[src/rtl/sccb_responder.sv]
// sccb_responder: SCCB/I2C target exposing a 16-bit register pointer and strobe-based register file port.
// Bus inputs are synchronized and edge-decoded; all protocol work happens on decoded SCL edges.
module sccb_responder #(
  parameter logic [6:0] DEV_ADDR    = 7'h36,
  parameter int         SYNC_STAGES = 2
) (
  input  logic        clk,
  input  logic        rstn,
  input  logic        scl,
  input  logic        sda_in,
  output logic        sda_oe,
  output logic [15:0] reg_addr,
  output logic [7:0]  reg_wdata,
  output logic        reg_we,
  output logic        reg_re,
  input  logic [7:0]  reg_rdata,
  output logic        busy
);
  typedef enum logic [3:0] {
    IDLE, DEV, DEV_ACK, AH, AH_ACK, AL, AL_ACK, WR, WR_ACK, RD, RD_ACK, IGNORE
  } state_e;
  state_e                 state_q;
  logic [SYNC_STAGES-1:0] scl_sy_q, sda_sy_q;
  logic                   scl_h_q, sda_h_q, rise_q, fall_q, start_q, stop_q, bit_q;
  logic [6:0]             sr_q;
  logic [2:0]             cnt_q;
  logic                   ph_q, rw_q, load_q;
  logic [7:0]             sh_q;
  logic                   scl_s, sda_s;
  logic [7:0]             byte_w;
  assign scl_s  = scl_sy_q[SYNC_STAGES-1];
  assign sda_s  = sda_sy_q[SYNC_STAGES-1];
  assign byte_w = {sr_q, bit_q};
  // Decoded events are registered so bit_q is the SDA level seen at the detected edge.
  always_ff @(posedge clk or negedge rstn) begin
    if (!rstn) begin
      scl_sy_q <= '1;
      sda_sy_q <= '1;
      scl_h_q  <= 1'b1;
      sda_h_q  <= 1'b1;
      rise_q   <= 1'b0;
      fall_q   <= 1'b0;
      start_q  <= 1'b0;
      stop_q   <= 1'b0;
      bit_q    <= 1'b1;
    end else begin
      scl_sy_q <= {scl_sy_q[SYNC_STAGES-2:0], scl};
      sda_sy_q <= {sda_sy_q[SYNC_STAGES-2:0], sda_in};
      scl_h_q  <= scl_s;
      sda_h_q  <= sda_s;
      rise_q   <= scl_s & ~scl_h_q;
      fall_q   <= ~scl_s & scl_h_q;
      start_q  <= scl_s & scl_h_q & sda_h_q & ~sda_s;
      stop_q   <= scl_s & scl_h_q & ~sda_h_q & sda_s;
      bit_q    <= sda_s;
    end
  end
  always_ff @(posedge clk or negedge rstn) begin
    if (!rstn) begin
      state_q   <= IDLE;
      sda_oe    <= 1'b0;
      reg_addr  <= 16'h0000;
      reg_wdata <= 8'h00;
      reg_we    <= 1'b0;
      reg_re    <= 1'b0;
      busy      <= 1'b0;
      sr_q      <= 7'd0;
      cnt_q     <= 3'd0;
      ph_q      <= 1'b0;
      rw_q      <= 1'b0;
      load_q    <= 1'b0;
      sh_q      <= 8'h00;
    end else begin
      reg_we <= 1'b0;
      reg_re <= 1'b0;
      load_q <= 1'b0;
      if (reg_re) sh_q <= reg_rdata;
      // First read byte: the launching fall has passed, so drive its MSB as soon as data lands.
      if (load_q) sda_oe <= ~reg_rdata[7];
      if (start_q) begin
        state_q <= DEV;
        sda_oe  <= 1'b0;
        cnt_q   <= 3'd0;
        ph_q    <= 1'b0;
      end else if (stop_q) begin
        state_q <= IDLE;
        sda_oe  <= 1'b0;
        busy    <= 1'b0;
        cnt_q   <= 3'd0;
        ph_q    <= 1'b0;
      end else if (rise_q) begin
        if (state_q inside {DEV, AH, AL, WR}) begin
          sr_q  <= byte_w[6:0];
          cnt_q <= cnt_q + 3'd1;
          if (cnt_q == 3'd7) begin
            case (state_q)
              DEV: begin
                rw_q    <= bit_q;
                busy    <= byte_w[7:1] == DEV_ADDR;
                state_q <= byte_w[7:1] == DEV_ADDR ? DEV_ACK : IGNORE;
              end
              AH: begin
                reg_addr[15:8] <= byte_w;
                state_q        <= AH_ACK;
              end
              AL: begin
                reg_addr[7:0] <= byte_w;
                state_q       <= AL_ACK;
              end
              default: begin
                reg_wdata <= byte_w;
                reg_we    <= 1'b1;
                state_q   <= WR_ACK;
              end
            endcase
          end
        end else if (state_q == RD) begin
          cnt_q   <= cnt_q + 3'd1;
          state_q <= cnt_q == 3'd7 ? RD_ACK : RD;
        end else if (state_q == RD_ACK) begin
          if (bit_q) state_q <= IGNORE;
          else begin
            reg_addr <= reg_addr + 16'd1;
            reg_re   <= 1'b1;
            state_q  <= RD;
          end
        end else if (state_q inside {DEV_ACK, AH_ACK, AL_ACK, WR_ACK}) ph_q <= 1'b1;
      end else if (fall_q) begin
        if (state_q inside {DEV_ACK, AH_ACK, AL_ACK, WR_ACK}) begin
          if (!ph_q) sda_oe <= 1'b1;
          else begin
            sda_oe  <= 1'b0;
            ph_q    <= 1'b0;
            cnt_q   <= 3'd0;
            state_q <= state_q == DEV_ACK ? (rw_q ? RD : AH) : state_q == AH_ACK ? AL : WR;
            if (state_q == WR_ACK) reg_addr <= reg_addr + 16'd1;
            if (state_q == DEV_ACK && rw_q) begin
              reg_re <= 1'b1;
              load_q <= 1'b1;
            end
          end
        end else if (state_q == RD) sda_oe <= ~sh_q[~cnt_q];
        else sda_oe <= 1'b0;
      end
    end
  end
endmodule
[config.mk]
export PLATFORM = asap7
export DESIGN_NAME = sccb_responder
export DESIGN_NICKNAME = d
export VERILOG_FILES = /design/src/rtl/sccb_responder.sv
export SDC_FILE = /design/constraint.sdc
export NUM_CORES = 1
export LEC_CHECK = 0
export ABC_AREA = 1
export BUFFER_PORTS_ARGS = -buffer_cell BUFx2_ASAP7_75t_R
export CORE_MARGIN = 1.5
export CORE_UTILIZATION = 45
export CORNER = BC
export CTS_BUF_LIST = BUFx4_ASAP7_75t_R BUFx8_ASAP7_75t_R
export DETAILED_ROUTE_END_ITERATION = 8
export PLACE_DENSITY = 0.68
export SYNTH_ARGS = -nofsm -noshare
export SYNTH_HDL_FRONTEND = slang
export SYNTH_SLANG_ARGS = --single-unit
[constraint.sdc]
# times in ps, capacitances in fF
create_clock -name clk -period 250 [get_ports clk]
set_input_delay 12.5 -clock clk [delete_from_list [all_inputs] [get_ports clk]]
set_output_delay 12.5 -clock clk [all_outputs]
set_load 2 [all_outputs]
# Word-level counts from Yosys, hierarchy flattened
# Index checks and enable logic that the tools add are counted.
# totals
ff_bits	63
out_inout_bits	28
elab_cells	172
in_bits	12
# classes
n_addsub	2
n_bitwise	17
reduce_logical	25
muxes	81
n_eq_ne	24
n_lt_le_gt_ge	1
# op_table
cell	n
16-bit two-way mux	10
4-bit two-way mux	13
1-bit two-way mux	43
3-bit two-way mux	8
11-bit AND reduction	2
4-bit nonzero test	5
6-bit AND reduction	3
16-bit by 1-bit adder with 16-bit output, second input constant	1
4-bit by 3-bit equality test with 1-bit output, second input constant	4
8-bit two-way mux	2
2-bit nonzero test	8
4-bit equality test, second input constant	3
4-bit inequality test, second input constant	3
4-bit one-hot mux with 3 select lines	1
5-bit AND reduction	2
3-bit inequality test, second input constant	3
1-bit inverter	9
4-bit by 2-bit equality test with 1-bit output, second input constant	2
4-bit AND reduction	2
1-bit bitwise AND	7
7-bit by 6-bit equality test with 1-bit output, second input constant	1
2-bit two-way mux	3
3-bit by 2-bit inequality test with 1-bit output, second input constant	2
6-bit by 1-bit inequality test with 1-bit output, second input constant	1
12 further kinds	12

# Longest topological paths before layout
# Gate-level depths: netlist of run 1.
# logic_depth
word_depth	10
mapped_depth	10
ltp_nobuf	9

# Least setup slack after synthesis of run 1
# OpenSTA, ideal clock, no wires.
# synth_path
kind	register -> register
from	register state_q[3]
to	register reg_addr[6]
setup_ps	15.0
period_less_slack_ps	219.8
path_buffers	1
t_arrival_ps	204.8
t_required_ps	235.0
path_slack_ps	30.2
stages_incl_launch_ff	10
cell_sequence	DFFASRHQNx1 INVx4 NOR2x2 NAND2x2 OAI21x1 NOR2x2 NAND2x2 BUFx12f NAND2x2 OAI21x1
# synth_via
elab_chain_len	4
word_cells_on_any_way	22
cone_classes	15 x eq/ne; 2 x mux; 5 x reduce/logical
# synth_lines
item	line_no	text
from (decl)	22	state_e state_q;
from (signal assigned)	100	state_q <= byte_w[7:1] == DEV_ADDR ? DEV_ACK : IGNORE;
from (signal assigned)	119	state_q <= cnt_q == 3'd7 ? RD_ACK : RD;
from (signal assigned)	135	state_q <= state_q == DEV_ACK ? (rw_q ? RD : AH) : state_q == AH_ACK ? AL : WR;
4-bit by 1-bit equality test with 1-bit output, or another cell as far along	92	if (state_q inside {DEV, AH, AL, WR}) begin
4-bit nonzero test (on tied branches)	92, 129	
3-bit inequality test (no source line), or another cell as far along	--	
11-bit AND reduction (no source line) or 16-bit two-way mux (tied branches)	--	
to (signal assigned)	107	reg_addr[7:0] <= byte_w;
to (signal assigned)	123	reg_addr <= reg_addr + 16'd1;
to (signal assigned)	136	if (state_q == WR_ACK) reg_addr <= reg_addr + 16'd1;
to (decl)	12	output logic [15:0] reg_addr,
# Parallel ways exist; a longest one is shown, timed or not.
# A chain may end at the register's enable or synchronous reset.

# Worst setup path after layout of run 1
# layout_path
from	register state_q[3]
to	register reg_addr[2]
# Same word-level chain as after synthesis.

==> results.sh, run 1 <==
export IMPL_crit_buf_inv=1
export IMPL_end_kind="register"
export IMPL_clkTransAtPathRegs_ps=16
export IMPL_fp_dieW_um=14.4
export IMPL_clock_skew_ps=2.63
export IMPL_cp_arrival_ps=271
export IMPL_slew_headroom_pct=67.4
export IMPL_power_density_nw_per_um2=20100
export IMPL_initial_core_util_pct=46.7
export IMPL_worst_pin_slew_ps=104
export IMPL_finalMaxSlewViolations=0
export IMPL_core_area_sq_um=126
export IMPL_postSynthCellCount=444
export IMPL_cts_path_max_buffers=2
export IMPL_synth_top_area_share_pct=40.6
export IMPL_fin_crit_sh_pct=95.4
export IMPL_grt_pass1_wl_um=1880
export IMPL_fillers=694
export IMPL_wl_m2_um=456
export IMPL_yosysTopAreaCell="DFFASRHQNx1"
export IMPL_gp_congestion=0.592
export IMPL_drt_iter0_drc=86
export IMPL_post_cts_resized=0
export IMPL_routed_via_density=6.02
export IMPL_netlist_cell_type_count=32
export IMPL_wl_m3_um=541
export IMPL_syn_area_sq_um=58.9
export IMPL_synthAdderAreaFrac_pct=0
export IMPL_yosys_warnings=1
export IMPL_hold_viol=0
export IMPL_ctsRootBufferMaster="BUFx4"
export IMPL_nets=610
export IMPL_drive_gt1_share_pct=24.9
export IMPL_port_buffers=39
export IMPL_fin_setup_tns_ps=0
export IMPL_area_growth_pct=21.3
export IMPL_vdd_drop_max_mv=4.83
export IMPL_clock_sinks=63
export IMPL_synth_comb_area_leader="simple AND/OR/NAND/NOR gates"
export IMPL_ant_nets=0
export IMPL_place_hpwl_um=855
export IMPL_cts_buffers=9
export IMPL_grt_pass1_vias=3873
export IMPL_die_h_um=14.4
export IMPL_ys_seq_area_share_pct=40.6
export IMPL_grt_overflow=0
export IMPL_fmax_ghz=4.19
export IMPL_place_area_sq_um=66.4
export IMPL_cts_tree="built"
export IMPL_p_leak_nw=36.1
export IMPL_yosysMostFrequentCell="NOR2x1"
export IMPL_synth_seq_cells=63
export IMPL_dieArea_sq_um=208
export IMPL_finalSetupViolCount=0
export IMPL_post_drt_wl_per_cell_um=1.64
export IMPL_fin_crit_ps=239
export IMPL_pre_cts_ws_ps=1.94
export IMPL_wl_um=1120
export IMPL_grt_util_all_layers_pct=6.94
export IMPL_grt_max_degree=26
export IMPL_start_kind="register"
export IMPL_synth_compound_area_share_pct=20.7
export IMPL_ys_top_cells_by_count="79 x NOR2x1, 69 x INVx1, 63 x DFFASRHQNx1"
export IMPL_synth_simple_area_share_pct=28.2
export IMPL_fin_area_sq_um=71.4
export IMPL_synth_area_leaders="DFFASRHQNx1 41%, NOR2x1 12%, NAND2x1 7.4%"
export IMPL_syn_mean_instance_area_sq_um=0.133
export IMPL_fin_ws_ps=11.4
export IMPL_rsz0062_at_grt="false"
export IMPL_maxCapViolCount=0
export IMPL_crit_type="register to register"
export IMPL_cp_required_ps=283
export IMPL_remaining_drc_errors=0
export IMPL_clk_latency_ps=46
export IMPL_min_path_type="primary input to register"
export IMPL_wl_m4_um=97
export IMPL_ys_flop_type="DFFASRHQNx1"
export IMPL_path_cells="INVx4 > NOR2x2 > NAND2x2 > OAI21x1 > NOR2x2 > NAND2x2 > NAND2x1 > OAI21x1"
export IMPL_synthXorXnorAreaFrac_pct=2.45
export IMPL_async_flop_share_pct=100
export IMPL_cpLargestDelayFamily="simple AND/OR/NAND/NOR gates"
export IMPL_status="finished clean"
export IMPL_num_antenna_cells=0
export IMPL_crit_slowest_cell="DFFASRHQNx1"
export IMPL_p_total_mw=1.43
export IMPL_slowest_delay_ps=51
export IMPL_worst_path_max_fanout=16
export IMPL_htreeDepth=3
export IMPL_io_pin_count=40
export IMPL_dr_pass1_iters=3
export IMPL_dr_total_vias=4120
export IMPL_rows=41
[logic make-up (layout without fill, tap and decap cells)]
family,count (synthesis),after routing
compound gates,114,114
flops,63,63
other cells,1,63
xor+xnor,9,9
buf+inv,86,182
simple gates,171,171
[placed cells by master, fill, tap and decap left out, drive strengths merged]
| master | count |
|---|---|
| AOI22 | 1 |
| OAI21 | 35 |
| AND3 | 9 |
| NAND2 | 57 |
| AOI211 | 2 |
| AOI21 | 26 |
| OR4 | 1 |
| NAND3 | 9 |
| NOR3 | 3 |
| TIEHI | 63 |
| AND2 | 9 |
| DFFASRHQN | 63 |
| AO22 | 2 |
| OR3 | 1 |
| NOR2 | 81 |
| XOR2 | 9 |
| AND4 | 1 |
| INV | 78 |
| OA21 | 9 |
| AO21 | 39 |
| BUF | 104 |
[sequential cells by signal, summed over array words and instances, names as in the netlist, 2 cells and up]
signal and cells:
reg_addr 16, reg_wdata 8, sh_q 8, sr_q 7, state_q 4, cnt_q 3
scl_sy_q 2, sda_sy_q 2
[per-stage QoR]
stage               hold WS, ps  instances  utilization, %
floorplan                 -13.3        506               -
global placement           13.6        626            52.7
detailed placement         13.7        626            52.7
CTS                       0.256        673            55.8
global route             0.0250        684            56.6
finish                     1.74        684            56.6
[area by class of cell]
class,instances,area (sq um),area share (%)
Inverter,75,3.44,4.82
Sequential cell,63,23.9,33.5
Timing Repair Buffer,92,7.04,9.87
Tie cell,63,2.76,3.86
Clock inverter,3,0.204,0.286
Tap cell,82,2.39,3.35
Multi-Input combinational cell,294,30.2,42.3
Clock buffer,12,1.44,2.02
[tightest hold or removal path, delay by kind of cell]
kind	cells	cell delay [ps]
AO/OA/AOI/OAI	1	14
buffers and inverters	3	35
[per-layer routing]
layer	vias up	GRT usage, %	part of all wire, %
M1	1636	-	-
M2	2276	16.2	41
M3	181	13.2	48
M4	27	2.33	8.6
M5	0	2.42	2.4
M6	0	0	0
M7	-	0	0
[where the power goes]
part	leakage, nW	switching (mW)	total, mW	internal (mW)
registers	6.60	0.0839	0.448	0.364
clock network	1.27	0.138	0.283	0.144
logic	28.2	0.436	0.703	0.267
[path summary, 6_finish.rpt]
check | from | to | slack (ps) | cells after the start
worst max-delay path | state_q[3] | reg_addr[2] | 11 | 8
worst min-delay path | reg_rdata[5] | sh_q[5] | 2 | 4
worst max register to register | state_q[3] | reg_addr[2] | 11 | 8
worst min register to register | sda_sy_q[0] | sda_sy_q[1] | 30 | 1
max in group asynchronous | rstn | sr_q[6] | 195 | 5
min in group asynchronous | rstn | sda_sy_q[0] | 9 | 4
[repair_timing]
item	in CTS	in global routing
endpoints found under the hold margin	28	2
pin swaps	1	1
endpoints found under the setup margin	6	8
setup buffers	0	9
hold buffers	32	2
(Power assumes the default switching activity.)
==> run 2, diff against run 1 <==
--- a/config.mk
+++ b/config.mk
@@ -10,7 +10,7 @@
 export CORE_MARGIN = 1.5
 export CORE_UTILIZATION = 45
 export CORNER = BC
-export CTS_BUF_LIST = BUFx4_ASAP7_75t_R BUFx8_ASAP7_75t_R
+export CTS_BUF_LIST = BUFx8_ASAP7_75t_R
 export DETAILED_ROUTE_END_ITERATION = 8
 export PLACE_DENSITY = 0.68
 export SYNTH_ARGS = -nofsm -noshare
==> results.sh, run 2 (synthesized netlist as in run 1, its figures left out) <==
export IMPL_status="finished clean"
export IMPL_post_cts_resized=0
export IMPL_fillers=676
export IMPL_dieArea_sq_um=208
export IMPL_io_pin_count=40
export IMPL_min_path_type="primary input to async pin"
export IMPL_place_hpwl_um=855
export IMPL_multi_input_area_sq_um=30.2
export IMPL_regMostFlops="reg_addr"
export IMPL_p_leak_nw=36.3
export IMPL_htreeDepth=3
export IMPL_instances_no_fill=675
export IMPL_fin_setup_tns_ps=0
export IMPL_fin_crit_ps=237
export IMPL_finalMaxSlewViolations=0
export IMPL_area_growth_pct=21.3
export IMPL_ant_nets=0
export IMPL_fin_crit_sh_pct=94.8
export IMPL_wl_um=1120
export IMPL_cts_tree="built"
export IMPL_placed_cells=626
export IMPL_clk_latency_ps=41
export IMPL_routed_via_density=6.00
export IMPL_cp_required_ps=276
export IMPL_worst_pin_slew_ps=104
export IMPL_rows=41
export IMPL_clkTransAtPathRegs_ps=12
export IMPL_rsz0062_at_grt="false"
export IMPL_grt_pass1_vias=3833
export IMPL_maxCapViolCount=0
export IMPL_grt_max_degree=26
export IMPL_worst_path_max_fanout=16
export IMPL_crit_type="register to register"
export IMPL_clock_sinks=63
export IMPL_fmax_ghz=4.22
export IMPL_fp_dieW_um=14.4
export IMPL_initial_core_util_pct=46.7
export IMPL_path_cells="INVx4 > NOR2x2 > NAND2x2 > OAI21x1 > NOR2x2 > NAND2x2 > NAND2x1 > OAI21x1"
export IMPL_nets=601
export IMPL_slowest_delay_ps=50
export IMPL_layout_commonest_cell="NOR2x1"
export IMPL_clock_skew_ps=2.63
export IMPL_cts_path_max_buffers=2
export IMPL_largest_register_ffs=16
export IMPL_drive_gt1_share_pct=23.8
export IMPL_vdd_drop_max_mv=5.31
export IMPL_end_kind="register"
export IMPL_start_kind="register"
export IMPL_largest_registers="reg_addr (16), reg_wdata (8), sh_q (8)"
export IMPL_core_area_sq_um=126
export IMPL_finalSetupViolCount=0
export IMPL_post_drt_wl_per_cell_um=1.66
export IMPL_dr_total_vias=4048
export IMPL_grt_overflow=0
export IMPL_ctsRootBufferMaster="BUFx8"
export IMPL_grt_pass1_wl_um=1870
export IMPL_crit_slowest_cell="DFFASRHQNx1"
export IMPL_grt_util_all_layers_pct=6.93
export IMPL_remaining_drc_errors=0
export IMPL_die_h_um=14.4
export IMPL_layout_common_cells="79 x NOR2x1, 69 x INVx1, 64 x BUFx2"
export IMPL_drt_iter0_drc=91
export IMPL_gp_congestion=0.592
export IMPL_hold_viol=0
export IMPL_slew_headroom_pct=67.6
export IMPL_num_antenna_cells=0
export IMPL_power_density_nw_per_um2=21200
export IMPL_dr_pass1_iters=4
export IMPL_port_buffers=39
export IMPL_cts_buffers=9
export IMPL_seqCellArea_sq_um=23.9
export IMPL_cp_arrival_ps=263
==> run 2: cell types whose count changed in the layout (fill, tap and decap cells not counted), sizes merged <==
cell / before / now
BUF: 104 / 95
==> run 2: timing repair <==
item | in CTS | in global routing
endpoints found under the hold margin | 28 | 0
hold buffers | 25 | 0
setup endpoints to repair | 1 | 8
setup buffers | 0 | 9
pin swaps | 1 | 1
==> run 2: critical path, delay by kind of cell (launching register included) <==
| kind | cells | cell delay (ps) |
|---|---|---|
| buffers and inverters | 1 | 15 |
| DFF | 1 | 50 |
| and+or+nand+nor | 5 | 120 |
| AOI/OAI and AO/OA | 2 | 30 |
==> run 2: worst paths after layout <==
| path | start | to | slack [ps] | depth (start not counted) |
|---|---|---|---|---|
| worst max-delay path | state_q[3] | reg_addr[2] | 13 | 8 |
| worst min-delay path | rstn | sda_sy_q[0] | 4 | 3 |
| worst max register to register | state_q[3] | reg_addr[2] | 13 | 8 |
| worst min register to register | scl_sy_q[0] | scl_sy_q[1] | 31 | 1 |
| max in group asynchronous | rstn | sr_q[6] | 201 | 4 |
| min in group clk | sda_in | sda_sy_q[0] | 6 | 4 |
==> run 2: through the flow <==
stage | hold slack (ps) | cell area [sq um] | worst slack (ps) | power, mW | utilization [%]
3_5_place_dp | 13.7 | 66.4 | 1.94 | 1.13 | 52.7
5_1_grt | 2.70 | 71.4 | 2.06 | 1.57 | 56.6
6_report | 4.11 | 71.4 | 12.9 | 1.51 | 56.6
4_1_cts | 2.36 | 70.5 | 0.932 | 1.51 | 55.9
3_3_place_gp | 13.6 | 66.4 | 6.05 | 1.13 | 52.7
2_1_floorplan | -13.3 | 61.6 | 30.2 | 1.05 | -
==> run 2: cell type report <==
class | count | share of cell area (%)
Multi-Input combinational cell | 294 | 42.3
Sequential cell | 63 | 33.5
Timing Repair Buffer | 83 | 8.95
Inverter | 75 | 4.82
Tie cell | 63 | 3.86
Tap cell | 82 | 3.35
Clock buffer | 12 | 2.94
Clock inverter | 3 | 0.286
==> run 2: metal layers <==
layer | track usage, % | vias up | share of wire (%) | wire length (um)
M7 | 0 | - | 0 | 0
M6 | 0 | 0 | 0 | 0
M5 | 2.42 | 0 | 2.5 | 28
M4 | 2.42 | 31 | 8.9 | 100
M3 | 13.2 | 186 | 48 | 540
M2 | 16.1 | 2213 | 40 | 452
M1 | - | 1618 | - | -
==> run 2: power by group <==
| group | internal [mW] | switching [mW] | leakage [nW] | total, mW |
|---|---|---|---|---|
| registers | 0.365 | 0.0844 | 6.60 | 0.450 |
| logic | 0.263 | 0.435 | 27.7 | 0.698 |
| clock network | 0.221 | 0.145 | 1.96 | 0.365 |
| total | 0.849 | 0.664 | 36.3 | 1.51 |
==> run 3, diff against run 2 <==
--- a/config.mk
+++ b/config.mk
@@ -12,7 +12,6 @@
 export CORNER = BC
 export CTS_BUF_LIST = BUFx8_ASAP7_75t_R
 export DETAILED_ROUTE_END_ITERATION = 8
-export PLACE_DENSITY = 0.68
 export SYNTH_ARGS = -nofsm -noshare
 export SYNTH_HDL_FRONTEND = slang
 export SYNTH_SLANG_ARGS = --single-unit
==> results.sh, run 3 (synthesized netlist as in run 1, its figures left out) <==
export IMPL_status="finished clean"
export IMPL_dieArea_sq_um=208
export IMPL_rows=41
export IMPL_htreeDepth=3
export IMPL_crit_path_end="cnt_q[0]"
export IMPL_port_buffers=39
export IMPL_cts_path_max_buffers=2
export IMPL_remaining_drc_errors=0
export IMPL_end_kind="register"
export IMPL_wl_m3_um=559
export IMPL_clk_latency_ps=40
export IMPL_intPower_mw=0.836
export IMPL_finalMaxSlewViolations=0
export IMPL_cp_arrival_ps=254
export IMPL_crit_type="register to register"
export IMPL_io_pin_count=40
export IMPL_place_hpwl_um=874
export IMPL_area_growth_pct=20.6
export IMPL_largest_register_ffs=16
export IMPL_wl_um=1130
export IMPL_finalSetupViolCount=0
export IMPL_wl_m2_um=472
export IMPL_p_leak_nw=35.6
export IMPL_nets=596
export IMPL_grt_max_degree=36
export IMPL_grt_util_all_layers_pct=7.01
export IMPL_vdd_drop_max_mv=4.79
export IMPL_dr_total_vias=4048
export IMPL_crit_buf_inv=1
export IMPL_maxCapViolCount=0
export IMPL_power_density_nw_per_um2=21300
export IMPL_crit_slowest_cell="DFFASRHQNx1"
export IMPL_layout_commonest_cell="NOR2x1"
export IMPL_num_antenna_cells=0
export IMPL_slew_headroom_pct=64.8
export IMPL_grt_overflow=0
export IMPL_die_h_um=14.4
export IMPL_cp_depth=9
export IMPL_wl_m4_um=69
export IMPL_ant_nets=0
export IMPL_fmax_ghz=4.39
export IMPL_min_path_type="primary input to register"
export IMPL_rr_worst_depth=9
export IMPL_worst_path_max_fanout=8
export IMPL_largest_registers="reg_addr (16), reg_wdata (8), sh_q (8)"
export IMPL_cts_tree="built"
export IMPL_timing_rr_end="cnt_q[0]"
export IMPL_slowest_delay_ps=67
export IMPL_fin_setup_tns_ps=0
export IMPL_whs_ps=6.04
export IMPL_ctsRootBufferMaster="BUFx8"
export IMPL_cp_required_ps=276
export IMPL_start_kind="register"
export IMPL_fin_crit_ps=228
export IMPL_worst_pin_slew_ps=113
export IMPL_hold_viol=0
export IMPL_seqCellArea_sq_um=23.9
export IMPL_multi_input_area_sq_um=30.2
export IMPL_drive_gt1_share_pct=23.3
export IMPL_seq_power_share_pct=29.7
export IMPL_core_area_sq_um=126
export IMPL_switching_share_pct=44.7
export IMPL_grt_pass1_vias=3824
export IMPL_routed_via_density=6.03
export IMPL_path_cells="INVx2 > NOR2x1 > AOI21x1 > NAND2x1 > NAND2x1 > AND2x4 > NOR2x1 > NAND2x1 > NAND2x1"
export IMPL_drt_iter0_drc=72
export IMPL_fin_crit_sh_pct=91.2
export IMPL_cts_buffers=9
export IMPL_postCtsSetupBuffers=0
export IMPL_regMostFlops="reg_addr"
export IMPL_initial_core_util_pct=46.7
export IMPL_rsz0062_at_grt="false"
export IMPL_gp_congestion=0.579
export IMPL_clkTransAtPathRegs_ps=11
export IMPL_fillers=692
export IMPL_dr_pass1_iters=2
export IMPL_startpoint="state_q[2]"
export IMPL_clock_sinks=63
export IMPL_crit_top_cell="NAND2x1"
export IMPL_clock_skew_ps=2.20
export IMPL_post_drt_wl_per_cell_um=1.69
export IMPL_combPwrFrac_pct=46.4
export IMPL_fp_dieW_um=14.4
export IMPL_post_cts_resized=0
export IMPL_r2r_slack_ps=22
export IMPL_cpLargestDelayFamily="simple AND/OR/NAND/NOR gates"
export IMPL_r2r_start="state_q[2]"
export IMPL_p_switching_mw=0.675
export IMPL_cts_hold_buffers=25
export IMPL_layout_common_cells="79 x NOR2x1, 69 x INVx1, 64 x BUFx2"
export IMPL_clkPwrFrac_pct=23.9
export IMPL_grt_pass1_wl_um=1890
-- run 3: cell types whose count changed in the layout (fill, tap and decap cells not counted) --
cell    delta
BUFx3      -6
BUFx8      -1
INVx4      +2
BUFx6f     +1
-- run 3: worst min-delay path by stage --
| stage | from | end | slack (ps) | depth (start not counted) |
|---|---|---|---|---|
| final | scl | scl_sy_q[0] | 6 | 4 |
| after CTS | sda_in | sda_sy_q[0] | 4 | 4 |
| after global routing | scl | scl_sy_q[0] | 4 | 4 |
| after floorplan | rstn | bit_q | -13 | 0 |
| after detailed placement | sda_in | sda_sy_q[0] | 14 | 1 |
| after global placement | sda_in | sda_sy_q[0] | 14 | 1 |
-- run 3: layout make-up --
class	instances	share of cell area, %
flip-flops and latches	63	33.6
clock buffers	11	2.71
repair buffers	78	8.46
multi-input cells	294	42.6
clock inverters	5	0.534
tie cells	63	3.88
well taps	82	3.37
inverters	75	4.85
-- run 3: metal layers --
layer	vias up	global-route usage, %	part of all wire (%)
M1	1609	-	-
M2	2250	16.0	42
M3	159	13.9	49
M4	30	2.05	6.1
M5	0	2.38	2.6
M6	0	0	0
M7	-	0	0
-- run 3: power groups by stage --
| stage | Combinational (mW) | Sequential [mW] | Clock (mW) |
|---|---|---|---|
| after detailed placement | 0.692 | 0.454 | 0 |
| final | 0.701 | 0.449 | 0.361 |
| after CTS | 0.702 | 0.449 | 0.367 |
| after global placement | 0.691 | 0.454 | 0 |
| after floorplan | 0.612 | 0.437 | 0 |
| after global routing | 0.735 | 0.453 | 0.380 |
-- run 3: tightest hold or removal path: cells and delay by family --
| family | cells | cell delay [ps] |
|---|---|---|
| buffers and inverters | 4 | 46 |
-- run 3: per-stage QoR --
stage | utilization [%] | setup slack, ps | area [sq um] | instances | power, mW
floorplan | - | 30.2 | 61.6 | 506 | 1.05
global placement | 53.0 | 30.9 | 66.9 | 630 | 1.15
detailed placement | 53.0 | 27.7 | 66.9 | 630 | 1.15
CTS | 56.3 | 25.0 | 71.0 | 671 | 1.52
global route | 56.3 | 13.3 | 71.0 | 671 | 1.57
finish | 56.3 | 22.1 | 71.0 | 671 | 1.51
